### src/rtl/rr_arbiter8_pkg.sv
// Shared definitions for the 8-way round-robin arbiter: FSM state encoding,
// default hold limit and a small one-hot helper.
package rr_arbiter8_pkg;

    // Arbiter ownership state. IDLE: nobody owns the resource. OWN: the
    // requester at sel owns it this cycle.
    typedef enum logic {
        ST_IDLE = 1'b0,
        ST_OWN  = 1'b1
    } state_t;

    // Number of requesters sharing the resource.
    localparam int N_REQ = 8;

    // Default maximum consecutive cycles one requester may hold the grant
    // while others are waiting. Legal range 1..8.
    localparam int HOLD_MAX_DEFAULT = 4;

    // One-hot mask for a 3-bit requester index.
    function automatic logic [7:0] onehot8(input logic [2:0] idx);
        logic [7:0] v;
        v = 8'h00;
        v[idx] = 1'b1;
        return v;
    endfunction

endpackage

### src/rtl/rr_arbiter8_if.sv
// Requester-side bundle of the round-robin arbiter.
//
// Handshake: req[i] is a level. Requester i raises it and keeps it high until
// grant[i] is seen, then keeps it high for as long as it wants the resource.
// grant[i] high in a cycle means requester i owns the resource in that cycle.
// Dropping req[i] releases (or, before grant, forfeits); the grant follows one
// cycle later. There is no separate ready; grant is the acceptance.
interface rr_arbiter8_if;
    import rr_arbiter8_pkg::*;

    logic [7:0] req;      // level request per requester
    logic [7:0] grant;    // one-hot grant, zero when idle
    logic [2:0] sel;      // index of current owner (demux select)
    logic       busy;     // resource owned this cycle (demux input)
    logic [3:0] hold_cnt; // cycles current owner has held, minus one
    state_t     state;    // FSM state, exposed for debug and checkers

    // Requester side drives requests and observes the arbiter.
    modport master (
        output req,
        input  grant,
        input  sel,
        input  busy,
        input  hold_cnt,
        input  state
    );

    // Arbiter side.
    modport slave (
        input  req,
        output grant,
        output sel,
        output busy,
        output hold_cnt,
        output state
    );

endinterface

### src/rtl/DMux8Way.sv
// 1-to-8 demultiplexer: routes i_in to output bit i_sel, all others zero.
module DMux8Way (
    input  logic       i_in,
    input  logic [2:0] i_sel,
    output logic [7:0] o_out
);

    // Route the single input onto the selected output line.
    always_comb begin
        o_out        = 8'h00;
        o_out[i_sel] = i_in;
    end

endmodule

### src/rtl/rr_pick8.sv
// Rotating priority encoder: finds the first asserted request scanning
// start, start+1, ..., start+7 (mod 8). When exclude_en is set the index
// exclude is never chosen, which ranks the current owner behind everyone.
module rr_pick8 (
    input  logic [7:0] i_req,
    input  logic [2:0] i_start,
    input  logic       i_exclude_en,
    input  logic [2:0] i_exclude,
    output logic       o_found,
    output logic [2:0] o_idx
);

    logic [7:0] w_req_masked;
    logic [2:0] w_cand;

    // Remove the excluded requester from consideration.
    always_comb begin
        w_req_masked = i_req;
        if (i_exclude_en) begin
            w_req_masked[i_exclude] = 1'b0;
        end
    end

    // Scan in rotating order and keep the first hit.
    always_comb begin
        o_found = 1'b0;
        o_idx   = 3'd0;
        w_cand  = 3'd0;
        for (int k = 0; k < 8; k++) begin
            w_cand = i_start + 3'(k);
            if (!o_found && w_req_masked[w_cand]) begin
                o_found = 1'b1;
                o_idx   = w_cand;
            end
        end
    end

endmodule

### src/rtl/rr_arbiter8.sv
// Round-robin arbiter for one 8-way demultiplexed resource. Holds the
// ownership FSM, the rotating search pointer and the sel / hold_cnt
// registers; the one-hot grant is the registered busy/sel decoded by
// DMux8Way, so no combinational path exists from req to grant.
module rr_arbiter8
    import rr_arbiter8_pkg::*;
#(
    parameter int HOLD_MAX = HOLD_MAX_DEFAULT  // legal range 1..8
) (
    input  logic         clk,
    input  logic         reset,
    rr_arbiter8_if.slave arb
);

    localparam logic [3:0] HOLD_LAST = 4'(HOLD_MAX - 1);

    // Registered state
    state_t     r_state;
    logic [2:0] r_sel;
    logic [2:0] r_ptr;
    logic [3:0] r_hold;

    // Next-state values
    state_t     w_nxt_state;
    logic [2:0] w_nxt_sel;
    logic [2:0] w_nxt_ptr;
    logic [3:0] w_nxt_hold;

    // Decision terms
    logic [2:0] w_sel_inc;
    logic       w_owning;
    logic       w_owner_req;
    logic       w_others;
    logic       w_at_limit;
    logic       w_end;
    logic [2:0] w_pick_start;
    logic       w_found;
    logic [2:0] w_idx;
    logic       w_busy;

    assign w_sel_inc   = r_sel + 3'd1;
    assign w_owning    = (r_state == ST_OWN);
    assign w_owner_req = arb.req[r_sel];
    assign w_others    = |(arb.req & ~onehot8(r_sel));
    assign w_at_limit  = (r_hold == HOLD_LAST);

    // Ownership ends when the owner lets go, or when its hold time is used
    // up and somebody else is waiting. A sole requester keeps the resource.
    assign w_end = w_owning && (!w_owner_req || (w_at_limit && w_others));

    // While idle, search from the rotating pointer. While owning, the
    // search only matters at a handoff: it starts just after the owner and
    // skips the owner, so the owner is ranked last.
    assign w_pick_start = w_owning ? w_sel_inc : r_ptr;

    rr_pick8 u_pick (
        .i_req        (arb.req),
        .i_start      (w_pick_start),
        .i_exclude_en (w_owning),
        .i_exclude    (r_sel),
        .o_found      (w_found),
        .o_idx        (w_idx)
    );

    // Next-state and register-update decisions for the ownership FSM.
    always_comb begin
        w_nxt_state = r_state;
        w_nxt_sel   = r_sel;
        w_nxt_ptr   = r_ptr;
        w_nxt_hold  = r_hold;
        case (r_state)
            ST_IDLE: begin
                if (w_found) begin
                    w_nxt_state = ST_OWN;
                    w_nxt_sel   = w_idx;
                    w_nxt_hold  = 4'd0;
                end
            end
            ST_OWN: begin
                if (w_end) begin
                    w_nxt_ptr = w_sel_inc;
                    if (w_found) begin
                        // Back-to-back handoff, no idle bubble.
                        w_nxt_sel  = w_idx;
                        w_nxt_hold = 4'd0;
                    end else begin
                        w_nxt_state = ST_IDLE;
                        w_nxt_hold  = 4'd0;
                    end
                end else if (!w_at_limit) begin
                    // Saturate at the limit for a sole requester.
                    w_nxt_hold = r_hold + 4'd1;
                end
            end
            default: begin
                w_nxt_state = ST_IDLE;
            end
        endcase
    end

    // State registers with synchronous reset; reset drops any current owner.
    always_ff @(posedge clk) begin
        if (reset) begin
            r_state <= ST_IDLE;
            r_sel   <= 3'd0;
            r_ptr   <= 3'd0;
            r_hold  <= 4'd0;
        end else begin
            r_state <= w_nxt_state;
            r_sel   <= w_nxt_sel;
            r_ptr   <= w_nxt_ptr;
            r_hold  <= w_nxt_hold;
        end
    end

    assign w_busy = w_owning;

    // The grant is the demux of busy onto the selected line.
    DMux8Way u_dmux (
        .i_in  (w_busy),
        .i_sel (r_sel),
        .o_out (arb.grant)
    );

    assign arb.sel      = r_sel;
    assign arb.busy     = w_busy;
    assign arb.hold_cnt = r_hold;
    assign arb.state    = r_state;

endmodule

### src/flat_wrapper.sv
// flat-port wrapper written by rule: the top's interface ports become plain ports
module rr_arbiter8_flat import rr_arbiter8_pkg::*;
#(
    parameter int HOLD_MAX = HOLD_MAX_DEFAULT                     
)
  (clk, reset, arb_req, arb_grant, arb_sel, arb_busy, arb_hold_cnt, arb_state);
  rr_arbiter8_if arb_i ();
  input  logic clk;
  input  logic reset;
  input wire logic [$bits(arb_i.req)-1:0] arb_req;
  output wire logic [$bits(arb_i.grant)-1:0] arb_grant;
  output wire logic [$bits(arb_i.sel)-1:0] arb_sel;
  output wire logic [$bits(arb_i.busy)-1:0] arb_busy;
  output wire logic [$bits(arb_i.hold_cnt)-1:0] arb_hold_cnt;
  output wire logic [$bits(arb_i.state)-1:0] arb_state;
  assign arb_i.req = arb_req;
  assign arb_grant = arb_i.grant;
  assign arb_sel = arb_i.sel;
  assign arb_busy = arb_i.busy;
  assign arb_hold_cnt = arb_i.hold_cnt;
  assign arb_state = arb_i.state;
  rr_arbiter8 #(.HOLD_MAX(HOLD_MAX)) u_core (.clk(clk), .reset(reset), .arb(arb_i));
endmodule
### config.mk
export PLATFORM = asap7
export DESIGN_NAME = rr_arbiter8_flat
export DESIGN_NICKNAME = d
export VERILOG_FILES = /design/src/rtl/rr_arbiter8_pkg.sv /design/src/rtl/rr_arbiter8_if.sv /design/src/rtl/DMux8Way.sv /design/src/rtl/rr_pick8.sv /design/src/rtl/rr_arbiter8.sv /design/src/flat_wrapper.sv
export SDC_FILE = /design/constraint.sdc
export NUM_CORES = 1
export LEC_CHECK = 0
export ABC_AREA = 1
export BUFFER_PORTS_ARGS = -buffer_cell BUFx4_ASAP7_75t_R
export CORE_MARGIN = 1.5
export CORE_UTILIZATION = 60
export CORNER = BC
export CTS_BUF_LIST = BUFx16f_ASAP7_75t_R
export DETAILED_ROUTE_END_ITERATION = 8
export PLACE_DENSITY_LB_ADDON = 0.3
export SKIP_LAST_GASP = 1
export SYNTH_ARGS = -nofsm -noshare
export SYNTH_HDL_FRONTEND = slang
export SYNTH_SLANG_ARGS = --single-unit
### constraint.sdc
# times in ps, capacitances in fF
create_clock -name clk -period 330 [get_ports clk]
set_input_delay 0 -clock clk [delete_from_list [all_inputs] [get_ports clk]]
set_output_delay 0 -clock clk [all_outputs]
set_load 1 [all_outputs]
==> results.md <==
- Fin cells: 414
- DRC errors left: 0
- CTS Sinks: 11
- Synth Instances: 326
- Count leader, synth: NAND2x1
- Status: finished clean
- Final Hold Vio Count: 0
- Top cells by count, synth: NAND2x1, AOI21x1, NOR2x1, INVx1, OAI21x1
- Hold_ws: 1.50 ps
- GRT Resource Usage Total: 0.0814
- Ranking of synthesized cells by area: AOI21x1, NAND2x1, OAI21x1
- CTS HTree Levels: 1
- Peak VDD IR: 5.57 mV
- Critical Path Sink Type: flop
- Yosys top cell area share: 0.149
- First-pass GRT wire length: 1230 um
- Largest area contributor in the synthesized netlist: AOI21x1
- Setup crit start kind: flop
- Final nets: 371
- Fin crit period: 320 ps
- Setup TNS: 0 ps
- Static leakage: 25.5 nW
- Critical Path Fanout Max: 11
- Power density over cell area: 29,500 nW/um2
- Vias per inst: 6.81
- Die span in y: 10.7 um
- Wire length on M2: 281 um
- Sequential cell area fraction in the yosys report: 0.0912
- Clk network pwr share: 0.090
- Syn nets: 336
- Total power: 1.20 mW
- Slew Limit Fails: 0
- Int Pwr: 0.526 mW
- Clk Tree Root Cell: BUFx16f
- Period Utilization, post-route: 0.968
- Routed WL per cell: 1.76 um
- Relative slew slack: 0.774
- Detailed-router iteration count before antenna repair: 4
- TritonCTS clock tree: done
- Dpl hpwl: 618 um
- Via count: 2,819
- Initial Util: 0.633
- Max-Cap Viols: 0
- Unrepaired setup endpoints after global routing: no
- Syn avg cell area: 0.108 um2
- Data required, critical path: 347 ps
- Reg clk slew, reported paths: 6 ps
- Routed wl M4: 60 um
- IO Count: 27
- Flop pwr share: 0.079
- Syn. warnings: 1
- Switch share: 0.562
- Post-Synthesis Cell Area: 35.2 um2
- # Post-CTS Setup Buffers: 0
- Share of cells above drive strength 1: 0.278
- Iteration-0 DRC count of the detailed router: 68
- Placer congestion estimate: 0.559
- Power share of the combinational group: 0.831
- Clock Path Buffers: 2
- Hold Path Class: input pin to flop
- Ys flop type: DFFHQNx1
- Max frequency: 3.13 GHz
- Num CTS Buffers: 3
- Clock latency on the worst-skew pair: 27 ps
- Sw power: 0.675 mW
- Core area: 55.5 um2
- Die Wd: 10.7 um
- Number of global-route vias before repair: 2,657
- IO buf count: 26
- M3 wire len: 375 um
- Synth unique cells: 35
- Worst-margin pin slew: 72.3 ps
- Remaining antenna violation count after routing: 0
- Row count: 27
- Synthesis-stage register bit count: 11
- Clock Skew: 0.839 ps
- Ys async rst share: 0
- Die ar.: 114 um2
- Placed insts: 409
- Pin count of the biggest net entering global routing: 13
- Total gr overflow: 0
- Final setup violating endpoints: 0
- CP Data Arrival Time: 337 ps
- WS Path Type: flop to flop
- WL final: 727 um
- Area grow syn2layout: 15.9%
- Final Worst Setup Slack: 10.5 ps
- Pre-CTS WS: 4.52 ps
- Ant. Diodes: 0
-- state kept, by name, indices dropped and copies added, names as in the netlist --
| signal | count |
|---|---|
| u_core.arb.busy | 1 |
| u_core.r_ptr | 3 |
| u_core.arb.sel | 3 |
| u_core.arb.hold_cnt | 4 |
-- critical path, cell delays in order (launching register included) --
cell,delay (ps)
DFFHQNx2,48
BUFx6f,20
XNOR2x2,28
AOI21x1,12
NAND2x1,15
NAND2x2,20
INVx4,18
NAND2x1,19
AND3x1,28
NOR2x2,16
INVx1,12
AND3x1,24
NOR2x1,12
NAND2x1,12
AOI21x1,11
NOR2x2,8
-- kinds of logic after synthesis --
family,count (synthesis),share of synthesized area
simple gates,147,0.432
compound gates,103,0.337
buf+inv,57,0.103
flops,11,0.0912
xor+xnor,8,0.0365
-- metrics by stage --
| step | cell area, um2 | utilization |
|---|---|---|
| after floorplan | 35.2 | - |
| after global placement | 39.6 | 0.713 |
| after detailed placement | 39.6 | 0.713 |
| after CTS | 40.6 | 0.732 |
| after global routing | 40.7 | 0.734 |
| final | 40.7 | 0.734 |
-- cells in the final DEF (no fill, tap or decap), types with 2 or more instances in the layout --
| cell | netlist | final |
|---|---|---|
| OR3x1 | 2 | 2 |
| OR4x1 | 2 | 2 |
| AO21x1 | 13 | 13 |
| INVx2 | 3 | 3 |
| OA21x2 | 7 | 7 |
| XOR2x2 | 7 | 7 |
| NAND3x1 | 11 | 11 |
| OR2x2 | 3 | 3 |
| BUFx3 | 1 | 15 |
| NOR2x2 | 7 | 7 |
| AO221x1 | 2 | 2 |
| AOI21x1 | 45 | 45 |
| BUFx4 | 0 | 26 |
| AND2x2 | 7 | 7 |
| BUFx16f | 0 | 3 |
| DFFHQNx1 | 11 | 8 |
| DFFHQNx2 | 0 | 3 |
| NOR2x1 | 37 | 37 |
| AND3x1 | 7 | 7 |
| NOR3x1 | 5 | 5 |
| OAI21x1 | 29 | 29 |
| NAND2x2 | 5 | 6 |
| AOI211x1 | 2 | 2 |
| BUFx6f | 1 | 4 |
| INVx1 | 36 | 37 |
| OA211x2 | 2 | 2 |
| NAND2x1 | 58 | 57 |
| NAND3x2 | 2 | 2 |
-- metal layers --
| metal | GRT usage | up-vias | part of all wire |
|---|---|---|---|
| M3 | 0.174 | 153 | 0.52 |
| M2 | 0.186 | 1520 | 0.39 |
| M7 | 0 | - | 0 |
| M6 | 0 | 0 | 0 |
| M1 | - | 1135 | - |
| M4 | 0.0158 | 11 | 0.083 |
| M5 | 0.0119 | 0 | 0.012 |
-- worst paths after layout --
check | from | endpoint | slack, ps | cells past startpoint
max | u_core.arb.sel[0]$_SDFFE_PP0P_ | u_core.arb.sel[0]$_SDFFE_PP0P_ | 10 | 15
min | reset | u_core.arb.hold_cnt[0]$_SDFFE_PP0P_ | 1 | 3
max reg2reg | u_core.arb.sel[0]$_SDFFE_PP0P_ | u_core.arb.sel[0]$_SDFFE_PP0P_ | 10 | 15
min reg2reg | u_core.r_ptr[2]$_SDFFE_PP0P_ | u_core.r_ptr[2]$_SDFFE_PP0P_ | 40 | 1
-- repair_timing --
action | CTS | global route
endpoints found under the hold margin | 4 | 0
hold buffers | 1 | 0
setup endpoints to repair | 0 | 3
gates resized for setup | 0 | 4
-- power by group through the flow --
stage / registers (mW) / clock network (mW) / logic (mW)
after detailed placement: 0.0946 / 0 / 0.991
after CTS: 0.0938 / 0.108 / 0.995
after global placement: 0.0946 / 0 / 0.983
final: 0.0950 / 0.108 / 0.997
after floorplan: 0.0872 / 0 / 0.883
after global routing: 0.0961 / 0.111 / 1.04
-- area by class of cell --
| cell class | count | area [um2] |
|---|---|---|
| clock inverter | 1 | 0.0437 |
| sequential | 11 | 3.25 |
| timing repair buffer | 46 | 4.62 |
| tap | 54 | 1.57 |
| inverter | 41 | 1.91 |
| clock buffer | 3 | 0.962 |
| fill | 316 | 14.8 |
| multi-input combinational | 258 | 28.4 |
Power figures use the tool's default switching activity.
